This design was run with modified .lib files in place of the original ASAP7 PDK's. Gate delays, capacitances and power were changed (see the excerpt below), so these are not the results of the original ASAP7. The PDK's .lef, .gds and wire RC files are unchanged.

File: config.mk
export PLATFORM = asap7
export DESIGN_NAME = load_store_unit
export DESIGN_NICKNAME = d
export VERILOG_FILES = /design/src/rtl/load_store_unit.sv
export SDC_FILE = /design/constraint.sdc
export NUM_CORES = 1
export LEC_CHECK = 0
export BC_NLDM_LIB_FILES = /design/modified/asap7sc7p5t_AO_RVT_FF_nldm_211120.lib /design/modified/asap7sc7p5t_INVBUF_RVT_FF_nldm_220122.lib /design/modified/asap7sc7p5t_OA_RVT_FF_nldm_211120.lib /design/modified/asap7sc7p5t_SIMPLE_RVT_FF_nldm_211120.lib /design/modified/asap7sc7p5t_SEQ_RVT_FF_nldm_220123.lib
export BUFFER_PORTS_ARGS = -buffer_cell BUFx2_ASAP7_75t_R
export CORE_MARGIN = 1.2
export CORE_UTILIZATION = 55
export CORNER = BC
export DETAILED_ROUTE_END_ITERATION = 10
export GPL_ROUTABILITY_DRIVEN = 0
export PLACE_DENSITY = 0.89
export SKIP_LAST_GASP = 1
export SYNTH_ARGS = -nofsm -noshare
export SYNTH_HDL_FRONTEND = slang
export SYNTH_SLANG_ARGS = --single-unit
File: constraint.sdc
# times in ps, capacitances in fF
create_clock -name clk -period 280 [get_ports clk]
set_input_delay 28 -clock clk [delete_from_list [all_inputs] [get_ports clk]]
set_output_delay 28 -clock clk [all_outputs]
set_load 2 [all_outputs]
File: src/rtl/load_store_unit.sv
// Load/store unit: initiator side of the byte-addressed data SRAM port.
// Takes one request at a time, drives one SRAM access cycle and returns a
// registered, sign/zero-extended response with an error flag.
module load_store_unit #(
    parameter int unsigned ADDR_W      = 16,
    parameter bit          CHECK_ALIGN = 1'b1
) (
    input  logic              clk,
    input  logic              rst_n,
    input  logic              req_valid,
    output logic              req_ready,
    input  logic              req_is_store,
    input  logic [2:0]        req_funct3,
    input  logic [ADDR_W-1:0] req_addr,
    input  logic [31:0]       req_wdata,
    output logic              resp_valid,
    input  logic              resp_ready,
    output logic [31:0]       resp_rdata,
    output logic              resp_err,
    output logic [ADDR_W-1:0] mem_address,
    output logic [3:0]        mem_w_en,
    output logic [31:0]       mem_write_data,
    input  logic [31:0]       mem_read_data
);

    localparam int unsigned DATA_W = 32;

    typedef enum logic [1:0] {
        ST_IDLE   = 2'd0,
        ST_ACCESS = 2'd1,
        ST_RESP   = 2'd2
    } state_t;

    state_t              state_q, state_d;
    logic                is_store_q, is_store_d;
    logic [2:0]          funct3_q, funct3_d;
    logic                req_ready_q, req_ready_d;
    logic                resp_valid_q, resp_valid_d;
    logic [DATA_W-1:0]   resp_rdata_q, resp_rdata_d;
    logic                resp_err_q, resp_err_d;
    logic [ADDR_W-1:0]   mem_address_q, mem_address_d;
    logic [3:0]          mem_w_en_q, mem_w_en_d;
    logic [DATA_W-1:0]   mem_write_data_q, mem_write_data_d;

    logic                req_illegal_c;
    logic                req_misalign_c;

    // Byte-write-enable code for a store width; zero for anything else.
    function automatic logic [3:0] store_code(input logic [2:0] f3);
        case (f3)
            3'b000:  store_code = 4'b0001;
            3'b001:  store_code = 4'b0011;
            3'b010:  store_code = 4'b1111;
            default: store_code = 4'b0000;
        endcase
    endfunction

    // Sign/zero extension of raw SRAM read data according to load funct3.
    function automatic logic [DATA_W-1:0] load_extend(input logic [2:0] f3,
                                                      input logic [DATA_W-1:0] d);
        case (f3)
            3'b000:  load_extend = {{24{d[7]}}, d[7:0]};
            3'b100:  load_extend = {24'd0, d[7:0]};
            3'b001:  load_extend = {{16{d[15]}}, d[15:0]};
            3'b101:  load_extend = {16'd0, d[15:0]};
            default: load_extend = d;
        endcase
    endfunction

    // Classify the incoming request as illegal and/or misaligned.
    always_comb begin
        req_illegal_c  = 1'b0;
        req_misalign_c = 1'b0;
        if (req_is_store) begin
            req_illegal_c = !(req_funct3 inside {3'b000, 3'b001, 3'b010});
        end else begin
            req_illegal_c = !(req_funct3 inside {3'b000, 3'b001, 3'b010, 3'b100, 3'b101});
        end
        if (CHECK_ALIGN) begin
            req_misalign_c = ((req_funct3[1:0] == 2'b01) && req_addr[0]) ||
                             ((req_funct3[1:0] == 2'b10) && (req_addr[1:0] != 2'b00));
        end
    end

    // Next-state and registered-output logic.
    always_comb begin
        state_d          = state_q;
        is_store_d       = is_store_q;
        funct3_d         = funct3_q;
        resp_rdata_d     = resp_rdata_q;
        resp_err_d       = resp_err_q;
        mem_address_d    = mem_address_q;
        mem_write_data_d = mem_write_data_q;
        mem_w_en_d       = 4'b0000;

        case (state_q)
            ST_IDLE: begin
                if (req_valid) begin
                    if (req_illegal_c || req_misalign_c) begin
                        state_d      = ST_RESP;
                        resp_err_d   = 1'b1;
                        resp_rdata_d = '0;
                    end else begin
                        state_d          = ST_ACCESS;
                        is_store_d       = req_is_store;
                        funct3_d         = req_funct3;
                        mem_address_d    = req_addr;
                        mem_write_data_d = req_wdata;
                        // Enable is registered so it is live exactly during ACCESS.
                        if (req_is_store) begin
                            mem_w_en_d = store_code(req_funct3);
                        end
                    end
                end
            end
            ST_ACCESS: begin
                state_d    = ST_RESP;
                resp_err_d = 1'b0;
                if (is_store_q) begin
                    resp_rdata_d = '0;
                end else begin
                    resp_rdata_d = load_extend(funct3_q, mem_read_data);
                end
            end
            ST_RESP: begin
                if (resp_ready) begin
                    state_d = ST_IDLE;
                end
            end
            default: begin
                state_d = ST_IDLE;
            end
        endcase

        req_ready_d  = (state_d == ST_IDLE);
        resp_valid_d = (state_d == ST_RESP);
    end

    // State and output registers.
    always_ff @(posedge clk or negedge rst_n) begin
        if (!rst_n) begin
            state_q          <= ST_IDLE;
            is_store_q       <= 1'b0;
            funct3_q         <= 3'b000;
            req_ready_q      <= 1'b1;
            resp_valid_q     <= 1'b0;
            resp_rdata_q     <= '0;
            resp_err_q       <= 1'b0;
            mem_address_q    <= '0;
            mem_w_en_q       <= 4'b0000;
            mem_write_data_q <= '0;
        end else begin
            state_q          <= state_d;
            is_store_q       <= is_store_d;
            funct3_q         <= funct3_d;
            req_ready_q      <= req_ready_d;
            resp_valid_q     <= resp_valid_d;
            resp_rdata_q     <= resp_rdata_d;
            resp_err_q       <= resp_err_d;
            mem_address_q    <= mem_address_d;
            mem_w_en_q       <= mem_w_en_d;
            mem_write_data_q <= mem_write_data_d;
        end
    end

    assign req_ready      = req_ready_q;
    assign resp_valid     = resp_valid_q;
    assign resp_rdata     = resp_rdata_q;
    assign resp_err       = resp_err_q;
    assign mem_address    = mem_address_q;
    assign mem_w_en       = mem_w_en_q;
    assign mem_write_data = mem_write_data_q;

endmodule
File: asap7_excerpts/config.mk
# Some lines of asap7/config.mk
# A value set with ?= is a default, which the design's own settings replace.
export DONT_USE_CELLS          = *x1p*_ASAP7* *xp*_ASAP7*
export DONT_USE_CELLS          += SDF* ICG*
export IO_PLACER_H             ?= M4
export IO_PLACER_V             ?= M5
export MIN_ROUTING_LAYER       ?= M2
export MIN_CLK_ROUTING_LAYER   ?= M4
export MAX_ROUTING_LAYER       ?= M7
File: asap7_excerpts/tech.lef
# Some lines of asap7/lef/asap7_tech_1x_201209.lef
LAYER M1
  TYPE ROUTING ;
  DIRECTION VERTICAL ;
  PITCH 0.036 ;
  WIDTH 0.018 ;
END M1
LAYER M2
  TYPE ROUTING ;
  DIRECTION HORIZONTAL ;
  WIDTH 0.018 ;
  PITCH 0.045 0.036 ;
END M2
LAYER M3
  TYPE ROUTING ;
  DIRECTION VERTICAL ;
  PITCH 0.036 ;
  WIDTH 0.018 ;
END M3
LAYER M4
  TYPE ROUTING ;
  DIRECTION HORIZONTAL ;
  PITCH 0.048 ;
  WIDTH 0.024 ;
END M4
LAYER M5
  TYPE ROUTING ;
  DIRECTION VERTICAL ;
  PITCH 0.048 ;
  WIDTH 0.024 ;
END M5
LAYER M6
  TYPE ROUTING ;
  DIRECTION HORIZONTAL ;
  PITCH 0.064 ;
  WIDTH 0.032 ;
END M6
LAYER M7
  TYPE ROUTING ;
  DIRECTION VERTICAL ;
  PITCH 0.064 ;
  WIDTH 0.032 ;
  TYPE ROUTING ;
  DIRECTION VERTICAL ;
END M7
# Some lines of asap7/lef/asap7sc7p5t_28_R_1x_220121a.lef
SITE asap7sc7p5t
  CLASS CORE ;
  SIZE 0.054 BY 0.270 ;
END asap7sc7p5t
File: asap7_excerpts/setRC.tcl
# Some lines of asap7/setRC.tcl
# kohm/um and fF/um, for estimates until the routed wires are extracted.
set_layer_rc -layer M2 -resistance 4.62311E-02 -capacitance 1.84542E-01
set_layer_rc -layer M3 -resistance 3.63251E-02 -capacitance 1.53955E-01
set_layer_rc -layer M4 -resistance 2.03083E-02 -capacitance 1.89434E-01
set_layer_rc -layer M5 -resistance 1.93005E-02 -capacitance 1.71593E-01
set_layer_rc -layer M6 -resistance 1.18619E-02 -capacitance 1.76146E-01
set_layer_rc -layer M7 -resistance 1.25311E-02 -capacitance 1.47030E-01
set_wire_rc -signal -resistance 3.23151E-02 -capacitance 1.73323E-01
set_wire_rc -clock -resistance 5.13971E-02 -capacitance 1.44549E-01
File: asap7_excerpts/modified/cells.lib
/* modified .lib: these are not the original PDK's values */
/* An excerpt, not the whole library; the values are the modified ones that the flow read. It holds,
   for a selection of cell families, the type with the most total area after synthesis (run 1). Some
   cells of the worst setup path after layout (run 1) are included. Delay tables are given for some
   arcs of that path, cut to the rows and columns near its slews and loads. Where several tables fit
   an arc's edges, the slowest sets its delay; tables that set no delay on this path are left out.
   The other tables are samples, cut to their first index points. Units and nominal conditions, the
   same in each file, are given once. Everything else is left out. */
/* /design/modified/asap7sc7p5t_AO_RVT_FF_nldm_211120.lib (modified) */
library (asap7sc7p5t_AO_RVT_FF_nldm_211120) {
  delay_model : table_lookup;
  capacitive_load_unit (1,ff);
  leakage_power_unit : "1pW";
  time_unit : "1ps";
  voltage_unit : "1V";
  input_threshold_pct_fall : 50;
  input_threshold_pct_rise : 50;
  nom_voltage : 0.77;
  output_threshold_pct_fall : 50;
  output_threshold_pct_rise : 50;
  slew_lower_threshold_pct_fall : 10;
  slew_lower_threshold_pct_rise : 10;
  slew_upper_threshold_pct_fall : 90;
  slew_upper_threshold_pct_rise : 90;
  lu_table_template (delay_template_7x7_x1) {
    variable_1 : input_net_transition;
    variable_2 : total_output_net_capacitance;
  }
  power_lut_template (power_template_7x7_x1) {
    variable_1 : input_transition_time;
    variable_2 : total_output_net_capacitance;
  }
  cell (AO21x1_ASAP7_75t_R) {
    area : 0.08748;
    pin (Y) {
      direction : output;
      function : "(A1 * A2) + (B)";
      timing () {
        related_pin : "B";
        timing_sense : positive_unate;
        timing_type : combinational;
        when : "(!A1 * A2)";
        cell_rise (delay_template_7x7_x1) {
          index_1 ("10, 20");
          index_2 ("2.88, 5.76");
          values ( \
            "16.6178, 23.7103", \
            "18.6678, 25.7818" \
          );
        }
      }
    }
    pin (A1) {
      direction : input;
      capacitance : 0.607608;
    }
    pin (A2) {
      direction : input;
      capacitance : 0.62149;
    }
    pin (B) {
      direction : input;
      capacitance : 0.621774;
    }
  }
  cell (AO21x2_ASAP7_75t_R) {
    area : 0.10206;
    leakage_power () {
      value : 95.5184;
    }
    pin (Y) {
      direction : output;
      function : "(A1 * A2) + (B)";
      timing () {
        related_pin : "A2";
        timing_sense : positive_unate;
        timing_type : combinational;
        cell_rise (delay_template_7x7_x1) {
          index_1 ("80, 160");
          index_2 ("1.44, 2.88, 5.76");
          values ( \
            "25.8305, 28.275, 32.4191", \
            "31.5368, 34.1988, 38.4518" \
          );
        }
      }
      internal_power () {
        related_pin : "B";
        when : "(!A1 * !A2)";
        rise_power (power_template_7x7_x1) {
          index_1 ("5, 10");
          index_2 ("1.44, 2.88");
          values ( \
            "0.149709, 0.157205", \
            "0.142125, 0.147886" \
          );
        }
      }
    }
    pin (A1) {
      direction : input;
      capacitance : 0.607242;
    }
    pin (A2) {
      direction : input;
      capacitance : 0.622847;
    }
    pin (B) {
      direction : input;
      capacitance : 0.623095;
    }
  }
}
/* /design/modified/asap7sc7p5t_INVBUF_RVT_FF_nldm_220122.lib (modified) */
library (asap7sc7p5t_INVBUF_RVT_FF_nldm_211120) {
  lu_table_template (delay_template_7x7_x1) {
    variable_1 : input_net_transition;
    variable_2 : total_output_net_capacitance;
  }
  cell (BUFx2_ASAP7_75t_R) {
    area : 0.0729;
    leakage_power () {
      value : 60.885;
    }
    pin (Y) {
      direction : output;
      function : "A";
    }
    pin (A) {
      direction : input;
      capacitance : 0.623205;
    }
  }
  cell (BUFx3_ASAP7_75t_R) {
    area : 0.08748;
    pin (Y) {
      direction : output;
      function : "A";
      timing () {
        related_pin : "A";
        timing_sense : positive_unate;
        timing_type : combinational;
        cell_rise (delay_template_7x7_x1) {
          index_1 ("10, 20, 40");
          index_2 ("23.04, 46.08, 92.16");
          values ( \
            "25.9393, 41.8433, 73.5944", \
            "28.0378, 43.9539, 75.7011", \
            "30.9338, 46.8583, 78.5983" \
          );
        }
      }
    }
    pin (A) {
      direction : input;
      capacitance : 0.748994;
    }
  }
  cell (INVx1_ASAP7_75t_R) {
    area : 0.04374;
    leakage_power () {
      value : 23.8098;
    }
    pin (Y) {
      direction : output;
      function : "!A";
      timing () {
        related_pin : "A";
        timing_sense : negative_unate;
        timing_type : combinational;
        cell_rise (delay_template_7x7_x1) {
          index_1 ("5, 10, 20");
          index_2 ("0.72, 1.44");
          values ( \
            "3.75808, 5.18704", \
            "4.82754, 6.40386", \
            "6.34103, 8.43486" \
          );
        }
      }
    }
    pin (A) {
      direction : input;
      capacitance : 0.717902;
    }
  }
}
/* /design/modified/asap7sc7p5t_OA_RVT_FF_nldm_211120.lib (modified) */
library (asap7sc7p5t_OA_RVT_FF_nldm_211120) {
  lu_table_template (delay_template_7x7_x1) {
    variable_1 : input_net_transition;
    variable_2 : total_output_net_capacitance;
  }
  cell (OAI21x1_ASAP7_75t_R) {
    area : 0.11664;
    leakage_power () {
      value : 56.7763;
    }
    pin (Y) {
      direction : output;
      function : "(!A1 * !A2) + (!B)";
      timing () {
        related_pin : "A1";
        timing_sense : negative_unate;
        timing_type : combinational;
        cell_rise (delay_template_7x7_x1) {
          index_1 ("5, 10");
          index_2 ("0.72, 1.44");
          values ( \
            "4.80318, 6.01023", \
            "5.7516, 6.9397" \
          );
        }
      }
    }
    pin (A1) {
      direction : input;
      capacitance : 1.18964;
    }
    pin (A2) {
      direction : input;
      capacitance : 1.03576;
    }
    pin (B) {
      direction : input;
      capacitance : 1.32373;
    }
  }
}
/* /design/modified/asap7sc7p5t_SIMPLE_RVT_FF_nldm_211120.lib (modified) */
library (asap7sc7p5t_SIMPLE_RVT_FF_nldm_250407) {
  lu_table_template (delay_template_7x7) {
    variable_1 : input_net_transition;
    variable_2 : total_output_net_capacitance;
  }
  power_lut_template (power_template_7x7) {
    variable_1 : input_transition_time;
    variable_2 : total_output_net_capacitance;
  }
  cell (AND2x2_ASAP7_75t_R) {
    area : 0.08748;
    cell_leakage_power : 76.7672;
    leakage_power () {
      value : 76.7672;
    }
    pin (Y) {
      direction : output;
      function : "(A * B)";
      timing () {
        related_pin : "A";
        timing_sense : positive_unate;
        timing_type : combinational;
        cell_rise (delay_template_7x7) {
          index_1 ("5, 10");
          index_2 ("1.44, 2.88");
          values ( \
            "9.08908, 10.6454", \
            "9.69575, 11.2506" \
          );
        }
      }
      internal_power () {
        related_pin : "B";
        rise_power (power_template_7x7) {
          index_1 ("5, 10, 20");
          index_2 ("1.44, 2.88");
          values ( \
            "0.554375, 0.572888", \
            "0.545992, 0.562174", \
            "0.535443, 0.545452" \
          );
        }
      }
    }
    pin (A) {
      direction : input;
      capacitance : 0.757806;
    }
    pin (B) {
      direction : input;
      capacitance : 0.773195;
    }
  }
  cell (NAND2x1_ASAP7_75t_R) {
    area : 0.08748;
    cell_leakage_power : 40.8928;
    leakage_power () {
      value : 40.8928;
    }
    pin (Y) {
      direction : output;
      function : "(!A) + (!B)";
    }
    pin (A) {
      direction : input;
      capacitance : 1.44583;
    }
    pin (B) {
      direction : input;
      capacitance : 1.44794;
    }
  }
  cell (NAND3x1_ASAP7_75t_R) {
    area : 0.16038;
    pin (Y) {
      direction : output;
      function : "(!A) + (!B) + (!C)";
      timing () {
        related_pin : "B";
        timing_sense : negative_unate;
        timing_type : combinational;
        cell_rise (delay_template_7x7) {
          index_1 ("20, 40");
          index_2 ("0.72, 1.44");
          values ( \
            "11.4246, 13.2878", \
            "15.1911, 17.5837" \
          );
        }
      }
    }
    pin (A) {
      direction : input;
      capacitance : 1.90371;
    }
    pin (B) {
      direction : input;
      capacitance : 1.85183;
    }
    pin (C) {
      direction : input;
      capacitance : 1.78677;
    }
  }
  cell (NOR2x1_ASAP7_75t_R) {
    area : 0.08748;
    cell_leakage_power : 27.5237;
    leakage_power () {
      value : 27.5237;
    }
    pin (Y) {
      direction : output;
      function : "(!A * !B)";
      timing () {
        related_pin : "A";
        timing_sense : negative_unate;
        timing_type : combinational;
        cell_rise (delay_template_7x7) {
          index_1 ("5, 10");
          index_2 ("0.72, 1.44, 2.88");
          values ( \
            "4.46188, 5.70414, 8.13384", \
            "5.26333, 6.54524, 8.9871" \
          );
        }
      }
    }
    pin (A) {
      direction : input;
      capacitance : 1.1657;
    }
    pin (B) {
      direction : input;
      capacitance : 1.18148;
    }
  }
  cell (OR4x1_ASAP7_75t_R) {
    area : 0.10206;
    cell_leakage_power : 47.1202;
    leakage_power () {
      value : 47.1202;
    }
    pin (Y) {
      direction : output;
      function : "(A) + (B) + (C) + (D)";
      timing () {
        related_pin : "A";
        timing_sense : positive_unate;
        timing_type : combinational;
        cell_rise (delay_template_7x7) {
          index_1 ("5, 10, 20");
          index_2 ("0.72, 1.44");
          values ( \
            "6.54492, 7.89626", \
            "7.48007, 8.83305", \
            "8.76915, 10.1491" \
          );
        }
      }
    }
    pin (A) {
      direction : input;
      capacitance : 0.913133;
    }
    pin (B) {
      direction : input;
      capacitance : 0.852967;
    }
    pin (C) {
      direction : input;
      capacitance : 0.851144;
    }
    pin (D) {
      direction : input;
      capacitance : 0.876316;
    }
  }
  cell (TIEHIx1_ASAP7_75t_R) {
    area : 0.04374;
    cell_leakage_power : 0.856198;
    leakage_power () {
      value : 0.856198;
    }
    pin (H) {
      direction : output;
      function : "1";
    }
  }
  cell (XOR2x2_ASAP7_75t_R) {
    area : 0.16038;
    cell_leakage_power : 104.095;
    leakage_power () {
      value : 104.095;
    }
    pin (Y) {
      direction : output;
      function : "(A * !B) + (!A * B)";
      timing () {
        related_pin : "A";
        timing_sense : non_unate;
        timing_type : combinational;
        cell_rise (delay_template_7x7) {
          index_1 ("5, 10");
          index_2 ("1.44, 2.88, 5.76");
          values ( \
            "20.185, 22.444, 26.2896", \
            "21.4671, 23.7298, 27.5746" \
          );
        }
      }
    }
    pin (A) {
      direction : input;
      capacitance : 1.35432;
    }
    pin (B) {
      direction : input;
      capacitance : 1.47117;
    }
  }
}
/* /design/modified/asap7sc7p5t_SEQ_RVT_FF_nldm_220123.lib (modified) */
library (asap7sc7p5t_SEQ_RVT_FF_nldm_220123) {
  lu_table_template (delay_template_7x7) {
    variable_1 : input_net_transition;
    variable_2 : total_output_net_capacitance;
  }
  power_lut_template (passive_power_template_7x1) {
    variable_1 : input_transition_time;
  }
  cell (DFFASRHQNx1_ASAP7_75t_R) {
    area : 0.37908;
    leakage_power () {
      value : 127.75;
    }
    pin (QN) {
      direction : output;
      function : "IQN";
      timing () {
        related_pin : "CLK";
        timing_sense : non_unate;
        timing_type : rising_edge;
        cell_fall (delay_template_7x7) {
          index_1 ("20, 40");
          index_2 ("2.88, 5.76, 11.52, 23.04");
          values ( \
            "33.2144, 39.4745, 49.5706, 67.5779", \
            "35.9039, 42.169, 52.2713, 70.3008" \
          );
        }
      }
    }
    pin (CLK) {
      direction : input;
      capacitance : 0.548436;
      internal_power () {
        when : "(!D * !RESETN * !SETN * !QN)";
        rise_power (passive_power_template_7x1) {
          index_1 ("5, 10, 20");
          values ( \
            "0.32781, 0.323067, 0.318473" \
          );
        }
      }
    }
    pin (D) {
      direction : input;
      capacitance : 0.679538;
    }
    pin (RESETN) {
      direction : input;
      capacitance : 0.875171;
    }
    pin (SETN) {
      direction : input;
      capacitance : 1.26926;
    }
    ff (IQN,IQNN) {
      clear : "!SETN";
      clocked_on : "CLK";
      next_state : "!D";
      preset : "!RESETN";
    }
  }
}
The following results are with the modified .lib, not the original.
The excerpt's cells in the synthesized netlist (run 1)
Cells by type
  DFFASRHQNx1: number 91, total area 34.496 um2
  AND2x2: number 53, total area 4.636 um2
  AO21x2: number 42, total area 4.287 um2
  INVx1: number 92, total area 4.024 um2
  AO21x1: number 20, total area 1.750 um2
  BUFx2: number 19, total area 1.385 um2
  OAI21x1: number 3, total area 0.350 um2
  NAND2x1: number 2, total area 0.175 um2
  NAND3x1: number 1, total area 0.160 um2
  XOR2x2: number 1, total area 0.160 um2
  OR4x1: number 1, total area 0.102 um2
  NOR2x1: number 1, total area 0.087 um2
  TIEHIx1: number 1, total area 0.044 um2
  other types (10): number 64, total area 7.844 um2
  total: number 391, total area 59.501 um2

Worst setup path after layout (run 1), arc by arc
With extracted wires. A load is pins plus wire; the timer also models wire resistance, so a delay can differ from the table's value at that load.
Launch
  path kind: reg2reg
  launch clock arrival: 37.8 ps
Arc by arc
  DFFASRHQNx1: pins CLK->QN, edge in and out rise->fall, input wire delay 0.0 ps, slew at the input 25.3 ps, load 7.29 fF, arc delay 42.3 ps, arrival at the output 80.1 ps
  NAND3x1: pins B->Y, edge in and out fall->rise, input wire delay 1.2 ps, slew at the input 33.0 ps, load 0.84 fF, arc delay 14.2 ps, arrival at the output 95.5 ps
  AO21x1: pins B->Y, edge in and out rise->rise, input wire delay 0.1 ps, slew at the input 14.2 ps, load 4.24 fF, arc delay 20.7 ps, arrival at the output 116.3 ps
  BUFx3: pins A->Y, edge in and out rise->rise, input wire delay 0.2 ps, slew at the input 26.9 ps, load 38.91 fF, arc delay 29.1 ps, arrival at the output 145.5 ps
  AO21x2: pins A2->Y, edge in and out rise->rise, input wire delay 21.0 ps, slew at the input 93.4 ps, load 0.98 fF, arc delay 26.0 ps, arrival at the output 192.5 ps
At the end point
  arrival time: 192.6 ps
  required time: 308.4 ps
  slack: 115.8 ps

The following results are with the modified .lib, not the original.
==> results of run 1 <==
## worst min-delay path, stage by stage
cell and delay [ps]:
BUFx2 10, INVx1 5, AND3x1 7
## metal layers
metal / track usage (%) / share of wire (%)
M2: 20.6 / 31
M3: 18.9 / 46
M4: 6.19 / 18
M5: 3.46 / 4.8
M6: 0 / 0
M7: 0 / 0
## sequential cells by signal, summed over array words and instances (netlist names)
register / count
mem_w_en: 3
resp_rdata: 32
resp_err: 1
state_q: 1
mem_write_data: 32
resp_valid: 1
is_store_q: 1
req_ready: 1
funct3_q: 3
mem_address: 16
## worst min-delay path by stage
stage          cells after the start           start        endpoint  slack [ps]
2_1_floorplan                      0           rst_n       req_ready          11
3_3_place_gp                       2  mem_address[4]  mem_address[4]          31
3_5_place_dp                       2  mem_address[4]  mem_address[4]          31
4_1_cts                            3   req_funct3[2]     mem_w_en[1]           2
5_1_grt                            3   req_funct3[2]     mem_w_en[1]           1
6_report                           3   req_funct3[2]     mem_w_en[1]           4
## cell usage in the layout (no fill, tap or decap), types with 3 or more instances in the layout
cell	count
DFFASRHQNx1	91
INVx1	92
AO32x1	32
BUFx3	4
BUFx2	191
AO21x1	20
TIEHIx1	91
AND2x2	53
AO22x1	16
OAI21x1	3
AO21x2	42
OA21x2	3
## cells in the mapped netlist
library cell,number,area (um2)
INVx1,92,4.02
OAI21x1,3,0.350
BUFx12f,1,0.262
OA21x2,3,0.306
BUFx2,19,1.39
AO21x2,42,4.29
AND4x1,2,0.204
BUFx6f,5,0.729
AO221x1,1,0.146
AO32x1,32,3.73
NAND2x1,2,0.175
TIEHIx1,1,0.0437
NOR2x1,1,0.0875
AO21x1,20,1.75
OR2x2,1,0.0875
NAND3x1,1,0.160
INVx5,1,0.102
AO22x1,16,2.10
OR4x1,1,0.102
XOR2x2,1,0.160
DFFASRHQNx1,91,34.5
AND2x2,53,4.64
AND3x1,2,0.175
## kinds of logic after synthesis
group,after synthesis
AO/OA/AOI/OAI,117
XOR/XNOR,1
buffers and inverters,118
flip-flops,91
other,1
AND/OR/NAND/NOR,63
## cell type report
type | instances | area [um2] | share of cell area [%]
clock buffers | 14 | 1.34 | 1.72
flip-flops and latches | 91 | 34.5 | 44.2
tie cells | 91 | 3.98 | 5.10
repair buffers | 183 | 13.4 | 17.2
inverters | 93 | 4.13 | 5.29
multi-input cells | 181 | 18.5 | 23.7
clock inverters | 1 | 0.0729 | 0.0934
well taps | 74 | 2.16 | 2.77
## metrics by stage
stage	utilization (%)	setup slack [ps]	area [um2]
3_3_place_gp	74.0	116	76.3
4_1_cts	75.7	125	78.0
6_report	75.7	116	78.0
5_1_grt	75.7	113	78.0
2_1_floorplan	-	155	63.4
3_5_place_dp	74.0	115	76.3
## power by group through the flow
stage	Clock, mW	Combinational [mW]	Sequential [mW]
after detailed placement	0	0.790	0.800
after floorplan	0	0.569	0.765
after global routing	0.258	0.833	0.796
final	0.245	0.790	0.787
after global placement	0	0.778	0.797
after CTS	0.247	0.796	0.787
## what timing repair did
action,CTS,global route
hold buffers,5,0
gates resized for setup,0,0
endpoints found under the hold margin,4,0
==> summary.md, run 1 <==
| Metric | Value |
|---|---|
| Pre-antenna DRT Iters | `4` |
| Cell row count | `37` |
| H-Tree Depth | `3` |
| Sequential Power Share | `43.2%` |
| Vias in the first global route | `4,435` |
| Run status | `finished, final reports clean` |
| Routed vias/inst | `6.24` |
| Final Critical Period | `164 ps` |
| Postcts setup bufs | `0` |
| Simple logic cell fraction of the synthesized area | `9.46%` |
| Core Footprint | `103 um2` |
| Cells on worst reg2reg path | `4` |
| R2R Path End | `mem_write_data[1]` |
| Root Driver | `BUFx2` |
| Clk sinks | `91` |
| Layout area overhead | `31.1%` |
| Worst VDD drop | `7.33 mV` |
| Crit path max fanout | `51` |
| Die area | `164 um2` |
| IO Pins | `175` |
| P_leak | `24.9 nW` |
| GRT Overall Usage | `9.92%` |
| Switch share | `39.5%` |
| Worst path max stage delay | `42 ps` |
| Final Skew | `4.00 ps` |
| Sequential area share after synthesis | `58.0%` |
| Post-Syn Instances | `391` |
| Compound-Gate Fraction of Synth Area | `21.3%` |
| First-pass GRT wire length | `2120 um` |
| Fin. max-slew vios | `0` |
| Final cell count without fillers | `728` |
| Drc violations | `0` |
| Endpoints failing hold | `0` |
| Comb pwr share | `43.4%` |
| Crit-path leading delay family | `compound AO/OA/AOI/OAI gates` |
| Synth unique cells | `23` |
| Worst setup EP type | `register` |
| DR vias | `4,541` |
| Chip Width | `12.8 um` |
| CP cell instances | `NAND3x1, AO21x1, BUFx3, AO21x2` |
| Unrepaired setup endpoints after global routing | `no` |
| M2 WL | `420 um` |
| Total Wirelength | `1350 um` |
| Worst-margin pin slew | `107 ps` |
| Slew headroom | `66.7%` |
| Pwr Density | `23,400 nW/um2` |
| Synth warnings | `1` |
| Syn_area_per_cell | `0.152 um2` |
| Arr. time, crit path | `193 ps` |
| Setup-failing EPs final | `0` |
| Post-Syn Area | `59.5 um2` |
| Hold WC Path Type | `in -> reg` |
| Worst-path clk slew | `25 ps` |
| Fraction of layout cells with a size suffix above 1 | `45.7%` |
| Grt total ovfl | `0` |
| Max Cap Viol | `0` |
| CTS tree | `built` |
| Clock latency on the worst-skew pair | `38 ps` |
| Reg2reg setup slack | `116 ps` |
| Diodes inserted | `0` |
| Wire length on M4 | `246 um` |
| Port bufs | `174` |
| Fin nets | `738` |
| WL/cell | `1.86 um` |
| Pwr Total | `1.82 mW` |
| CP bufs+invs | `1` |
| Clock buffer depth | `2` |
| Slowest CP cell | `DFFASRHQNx1` |
| CTS buffer count | `9` |
| Net Switching | `0.721 mW` |
| Largest family of logic cells by synthesized area | `compound AO/OA/AOI/OAI gates` |
| Hold_ws | `3.57 ps` |
| Adder-cell share of the synthesized area | `0%` |
| R2r startpoint | `resp_valid` |
| Worst setup path endpoint | `mem_write_data[1]` |
| Die Y | `12.8 um` |
| Crit path depth | `4` |
| Fillers | `530` |
| CP startpoint | `resp_valid` |
| Initial core utilization | `57.7%` |
| Pin count of the biggest net entering global routing | `55` |
| Antenna Nets Post-Route | `0` |
| Period utilization | `58.6%` |
| Worst Setup Start Kind | `register` |
| Flops & latches, synth | `91` |
| Xor/xnor cell area share of the yosys netlist | `0.270%` |
| Clock power share | `13.5%` |
| WS Path Type | `reg -> reg` |
| Power Internal | `1.10 mW` |
| CP required | `308 ps` |
| Iter 0 DRT Violations | `150` |
| DR WL M3 | `621 um` |
| Final HPWL DP | `1050 um` |
| Max frequency | `6090 MHz` |
| Placed Cells | `708` |
| Setup TNS | `0 ps` |
No activity file was read; power rests on OpenSTA's default activity.
==> run 2, diff against run 1 <==
--- a/config.mk
+++ b/config.mk
@@ -5,14 +5,15 @@
 export SDC_FILE = /design/constraint.sdc
 export NUM_CORES = 1
 export LEC_CHECK = 0
+export ABC_AREA = 1
 export BC_NLDM_LIB_FILES = /design/modified/asap7sc7p5t_AO_RVT_FF_nldm_211120.lib /design/modified/asap7sc7p5t_INVBUF_RVT_FF_nldm_220122.lib /design/modified/asap7sc7p5t_OA_RVT_FF_nldm_211120.lib /design/modified/asap7sc7p5t_SIMPLE_RVT_FF_nldm_211120.lib /design/modified/asap7sc7p5t_SEQ_RVT_FF_nldm_220123.lib
 export BUFFER_PORTS_ARGS = -buffer_cell BUFx2_ASAP7_75t_R
 export CORE_MARGIN = 1.2
-export CORE_UTILIZATION = 55
+export CORE_UTILIZATION = 47
 export CORNER = BC
 export DETAILED_ROUTE_END_ITERATION = 10
 export GPL_ROUTABILITY_DRIVEN = 0
-export PLACE_DENSITY = 0.89
+export PLACE_DENSITY = 0.79
 export SKIP_LAST_GASP = 1
 export SYNTH_ARGS = -nofsm -noshare
 export SYNTH_HDL_FRONTEND = slang
==> constraint.sdc (replaced) <==
# times in ps, capacitances in fF
create_clock -name clk -period 137 [get_ports clk]
set_input_delay 13.7 -clock clk [delete_from_list [all_inputs] [get_ports clk]]
set_output_delay 13.7 -clock clk [all_outputs]
set_load 2 [all_outputs]
The following results are with the modified .lib, not the original.
==> summary.md, run 2 <==
| Metric | Value |
|---|---|
| Die area | `210 um2` |
| Post_cts resized | `0` |
| Pin count of the biggest net entering global routing | `53` |
| Worst-margin pin slew | `111 ps` |
| R2r startpoint | `state_q[0]` |
| Total Wirelength | `1730 um` |
| Unrepaired setup endpoints after global routing | `no` |
| Hold Buf Count CTS | `158` |
| Synth cell count leaders | `OAI21x1 (168), INVx1 (161), DFFASRHQNx1 (91)` |
| Synth warnings | `1` |
| Worst Hold Path EP | `resp_rdata[21]` |
| Hold WC Path Type | `in -> reg` |
| Worst-path clk slew | `16 ps` |
| First-pass GRT wire length | `2830 um` |
| Vias in the first global route | `5,887` |
| Reg area | `34.5 um2` |
| Worst VDD drop | `10.2 mV` |
| WL/cell | `1.67 um` |
| Fraction of layout cells with a size suffix above 1 | `43.5%` |
| Crit path max fanout | `52` |
| Cell area after layout | `102 um2` |
| Clock buffer depth | `2` |
| Pre-antenna DRT Iters | `3` |
| Antenna Nets Post-Route | `0` |
| Flops & latches, synth | `91` |
| Layout area overhead | `48.5%` |
| Fin. max-slew vios | `0` |
| Final Skew | `2.37 ps` |
| H-Tree Depth | `3` |
| CTS buffer count | `9` |
| Drc violations | `0` |
| Fin nets | `1,027` |
| Sequential area share after synthesis | `50.3%` |
| Area of the multi-input gates | `24.5 um2` |
| Dpl cell area | `87.5 um2` |
| Post-synth top area share | `50.3%` |
| Worst Setup Start Kind | `register` |
| Post-Syn Area | `68.5 um2` |
| Most frequent cells in the layout | `BUFx2 (347), OAI21x1 (168), INVx1 (161)` |
| Post-synth ARST share | `100%` |
| Switch share | `43.8%` |
| Worst path max stage delay | `33 ps` |
| Grt total ovfl | `0` |
| Die Y | `14.5 um` |
| Slew headroom | `65.3%` |
| Reg2reg setup slack | `4 ps` |
| Net Switching | `1.91 mW` |
| Pwr Density | `42,800 nW/um2` |
| Worst hold start | `mem_read_data[21]` |
| Worst setup EP type | `register` |
| Sequential Power Share | `36.5%` |
| WS Path Type | `reg -> reg` |
| Post-synth top area cell | `DFFASRHQNx1` |
| Synth unique cells | `15` |
| Cell row count | `44` |
| Syn_area_per_cell | `0.136 um2` |
| Top FF cell, synth | `DFFASRHQNx1` |
| Fillers | `662` |
| Initial core utilization | `48.1%` |
| Routed vias/inst | `5.85` |
| CTS tree | `built` |
| Most frequent cell after synthesis | `OAI21x1` |
| Most common cell after layout, fill and taps aside | `BUFx2` |
| CP cell instances | `AND3x1, INVx1, BUFx6f, OAI21x1, OAI21x1` |
| CP bufs+invs | `2` |
| Max frequency | `7520 MHz` |
| Clk sinks | `91` |
| Postcts setup bufs | `0` |
| Iter 0 DRT Violations | `134` |
| Clock power share | `13.1%` |
| Diodes inserted | `0` |
| Clock latency on the worst-skew pair | `37 ps` |
| Setup TNS | `0 ps` |
| IO Pins | `175` |
| P_leak | `31.3 nW` |
| Power Internal | `2.45 mW` |
| Period utilization | `97.1%` |
| Root Driver | `BUFx4` |
| Crit-path leading delay family | `flip-flops` |
| Min-Delay Path Depth | `5` |
| Largest cells by area after synthesis | `DFFASRHQNx1 (50%), OAI21x1 (29%), INVx1 (10%)` |
| Port bufs | `174` |
| Most frequent CP cell | `OAI21x1` |
| Final Critical Period | `133 ps` |
| Setup-failing EPs final | `0` |
| Max Cap Viol | `0` |
| Final HPWL DP | `1180 um` |
| Chip Width | `14.5 um` |
| GRT Overall Usage | `10.2%` |
| Cells on worst reg2reg path | `5` |
| DR vias | `6,038` |
| R2R Path End | `mem_write_data[31]` |
| Slowest CP cell | `DFFASRHQNx1` |
| Run status | `finished, final reports clean` |
| Post-Syn Instances | `503` |
| Core Footprint | `142 um2` |
| CP required | `171 ps` |
| Arr. time, crit path | `167 ps` |
| Endpoints failing hold | `0` |
| Comb pwr share | `50.4%` |
==> run 2: cell types whose count changed after synthesis, sizes merged, moves of 2 or more <==
cell,previous run,this run
OAI21,3,168
INV,93,163
AO21,62,0
AO32,32,0
AND2,53,23
AO22,16,0
AND3,2,12
NOR2,1,10
OA21,3,8
AND4,2,0
NAND2,2,0
==> run 2: cell families after synthesis <==
logic type,share of synthesized area [%]
buffers and inverters,13.8
AOI/OAI and AO/OA,30.0
DFF,50.3
and+or+nand+nor,5.83
other,0.0638
==> run 2: area by class of cell <==
cell class | instances | area share [%]
Tap cell | 88 | 2.52
Sequential cell | 91 | 33.9
Multi-Input combinational cell | 222 | 24.1
Tie cell | 91 | 3.91
Clock buffer | 16 | 1.73
Inverter | 163 | 7.05
Timing Repair Buffer | 361 | 26.8
==> run 2: per-stage QoR <==
step / cells / hold slack, ps / power (mW) / utilization [%] / worst slack [ps]
2_1_floorplan: 593 / -3.06 / 3.11 / - / 25.7
3_3_place_gp: 845 / 22.5 / 3.67 / 61.5 / 15.3
3_5_place_dp: 845 / 22.7 / 3.70 / 61.5 / 13.7
4_1_cts: 1019 / 0.0477 / 4.35 / 70.8 / 19.7
5_1_grt: 1032 / 0.196 / 4.53 / 71.4 / 6.04
6_report: 1032 / 1.19 / 4.36 / 71.4 / 4.00
==> run 2: how the worst max path moves through the flow <==
stage	startpoint	endpoint	cells after the start
after floorplan	resp_valid	resp_rdata[12]	6
after global placement	req_funct3[0]	mem_write_data[19]	9
after detailed placement	req_funct3[0]	mem_write_data[19]	9
after CTS	resp_valid	resp_rdata[19]	6
after global routing	state_q[0]	mem_address[7]	5
final	state_q[0]	mem_write_data[31]	5
==> run 2: routing by layer <==
metal  global-route usage (%)  share of wire (%)  wire length, um  up-vias
M7                          0                  0                0        -
M5                       3.81                4.5               78        0
M1                          -                  -                -     2292
M4                       3.53                 13              223       76
M3                       20.4                 49              843      485
M2                       22.4                 34              578     3185
M6                          0                  0                0        0
==> run 2: power by group through the flow <==
stage               Clock [mW]  Sequential (mW)  Combinational [mW]
floorplan                    0             1.59                1.52
global placement             0             1.61                2.06
detailed placement           0             1.62                2.09
CTS                      0.580             1.59                2.18
global route             0.608             1.61                2.31
finish                   0.572             1.59                2.20
==> run 2: worst min-delay path, cell delays in order <==
cell	delay [ps]
BUFx2	8
BUFx2	9
AND2x2	8
OAI21x1	5
OAI21x1	3
==> run 3, diff against run 2 <==
--- a/config.mk
+++ b/config.mk
@@ -9,11 +9,11 @@
 export BC_NLDM_LIB_FILES = /design/modified/asap7sc7p5t_AO_RVT_FF_nldm_211120.lib /design/modified/asap7sc7p5t_INVBUF_RVT_FF_nldm_220122.lib /design/modified/asap7sc7p5t_OA_RVT_FF_nldm_211120.lib /design/modified/asap7sc7p5t_SIMPLE_RVT_FF_nldm_211120.lib /design/modified/asap7sc7p5t_SEQ_RVT_FF_nldm_220123.lib
 export BUFFER_PORTS_ARGS = -buffer_cell BUFx2_ASAP7_75t_R
 export CORE_MARGIN = 1.2
-export CORE_UTILIZATION = 47
+export CORE_UTILIZATION = 55
 export CORNER = BC
 export DETAILED_ROUTE_END_ITERATION = 10
 export GPL_ROUTABILITY_DRIVEN = 0
-export PLACE_DENSITY = 0.79
+export PLACE_DENSITY = 0.86
 export SKIP_LAST_GASP = 1
 export SYNTH_ARGS = -nofsm -noshare
 export SYNTH_HDL_FRONTEND = slang
==> constraint.sdc (replaced) <==
# times in ps, capacitances in fF
create_clock -name clk -period 155 [get_ports clk]
set_input_delay 15.5 -clock clk [delete_from_list [all_inputs] [get_ports clk]]
set_output_delay 15.5 -clock clk [all_outputs]
set_load 2 [all_outputs]
The following results are with the modified .lib, not the original.
==> summary.md, run 3 (synthesis results as in run 2) <==
| Metric | Value |
|---|---|
| Clock power share | `11.6%` |
| Cell row count | `40` |
| Max frequency | `7680 MHz` |
| Min-Delay Path Depth | `5` |
| Pwr Density | `38,300 nW/um2` |
| Final HPWL DP | `1170 um` |
| Iter 0 DRT Violations | `83` |
| Comb pwr share | `51.0%` |
| Switch share | `44.3%` |
| Area of the multi-input gates | `24.5 um2` |
| CTS tree | `built` |
| Worst slack, placed | `23.5 ps` |
| Final cell count without fillers | `987` |
| H-Tree Depth | `3` |
| Worst setup EP type | `register` |
| Worst VDD drop | `21.7 mV` |
| Initial core utilization | `57.3%` |
| Fin nets | `994` |
| Fin. max-slew vios | `0` |
| Hold_ws | `1.43 ps` |
| Root Driver | `BUFx4` |
| Fillers | `474` |
| Max Cap Viol | `0` |
| Pre-antenna DRT Iters | `3` |
| First-pass GRT wire length | `2790 um` |
| Final Skew | `1.98 ps` |
| Period utilization | `84.0%` |
| Worst-margin pin slew | `104 ps` |
| Slew headroom | `67.7%` |
| Chip Width | `13.6 um` |
| Core Footprint | `120 um2` |
| Fraction of layout cells with a size suffix above 1 | `41.2%` |
| Net Switching | `1.67 mW` |
| Arr. time, crit path | `163 ps` |
| Worst Setup Start Kind | `register` |
| Vias in the first global route | `5,765` |
| CTS buffer count | `9` |
| Hold WC Path Type | `in -> reg` |
| DR WL M3 | `886 um` |
| Sequential Power Share | `37.4%` |
| Crit path max fanout | `52` |
| Final Critical Period | `130 ps` |
| Die Y | `13.6 um` |
| Die area | `184 um2` |
| Run status | `finished, final reports clean` |
| Routed vias/inst | `5.96` |
| Layout area overhead | `43.5%` |
| Setup TNS | `0 ps` |
| Final WS setup | `24.7 ps` |
| Clock buffer depth | `2` |
| Cells on worst reg2reg path | `5` |
| Pwr Total | `3.77 mW` |
| Power Internal | `2.10 mW` |
| Port bufs | `174` |
| Wire length on M4 | `227 um` |
| Diodes inserted | `0` |
| P_leak | `29.7 nW` |
| Post_cts resized | `0` |
| Endpoints failing hold | `0` |
| Postcts setup bufs | `0` |
| Setup-failing EPs final | `0` |
| Antenna Nets Post-Route | `0` |
| Drc violations | `0` |
| IO Pins | `175` |
| Grt total ovfl | `0` |
| WS Path Type | `reg -> reg` |
| DR vias | `5,878` |
| Pin count of the biggest net entering global routing | `53` |
| Reg2reg setup slack | `25 ps` |
| Worst-path clk slew | `16 ps` |
| Most frequent cells in the layout | `BUFx2 (316), OAI21x1 (168), INVx1 (161)` |
| Placed Cells | `835` |
| Clk sinks | `91` |
| Total Wirelength | `1710 um` |
| M2 WL | `515 um` |
| Clock latency on the worst-skew pair | `36 ps` |
| Highest Signal Layer | `M5` |
| Unrepaired setup endpoints after global routing | `no` |
| Reg area | `34.5 um2` |
| CP required | `188 ps` |
| GRT Overall Usage | `11.6%` |
| WL/cell | `1.74 um` |
| Most common cell after layout, fill and taps aside | `BUFx2` |
## run 3: power by group through the flow
stage,Sequential (mW),Combinational (mW),Clock (mW)
detailed placement,1.43,1.84,0
global placement,1.42,1.81,0
floorplan,1.41,1.34,0
CTS,1.41,1.91,0.442
finish,1.41,1.92,0.436
global route,1.43,2.02,0.463
## run 3: worst max-delay path, stage by stage (launching register included)
cell and delay (ps):
DFFASRHQNx1 33, AND3x1 12, INVx1 9, BUFx6f 23
OAI21x1 16, OAI21x1 7
## run 3: path summary, 6_finish.rpt
check | from | end
min | mem_read_data[3] | resp_rdata[3]
min in group asynchronous | rst_n | resp_err
min reg2reg | resp_rdata[29] | resp_rdata[29]
max in group asynchronous | rst_n | mem_address[11]
max reg2reg | state_q[0] | mem_write_data[29]
max | state_q[0] | mem_write_data[29]
## run 3: per-stage QoR
step / instance area [um2] / utilization [%]
6_report: 98.3 / 82.2
5_1_grt: 98.3 / 82.2
4_1_cts: 98.3 / 82.2
3_5_place_dp: 86.8 / 72.6
3_3_place_gp: 86.8 / 72.6
2_1_floorplan: 72.5 / -
## run 3: cell type report
cell class	instances	area share (%)
flip-flops and latches	91	35.1
multi-input cells	222	24.9
repair buffers	328	24.9
inverters	163	7.30
tie cells	91	4.05
well taps	80	2.37
clock buffers	12	1.32
## run 3: routing by layer
| layer | vias to the layer above | GRT usage, % |
|---|---|---|
| M6 | 0 | 0 |
| M2 | 3080 | 24.5 |
| M1 | 2222 | - |
| M4 | 94 | 3.85 |
| M3 | 482 | 24.9 |
| M5 | 0 | 3.47 |
| M7 | - | 0 |
## run 3: timing repair
| action | CTS | global route |
|---|---|---|
| hold buffers | 139 | 1 |
| endpoints found under the hold margin | 101 | 1 |
| setup endpoints to repair | 0 | 0 |
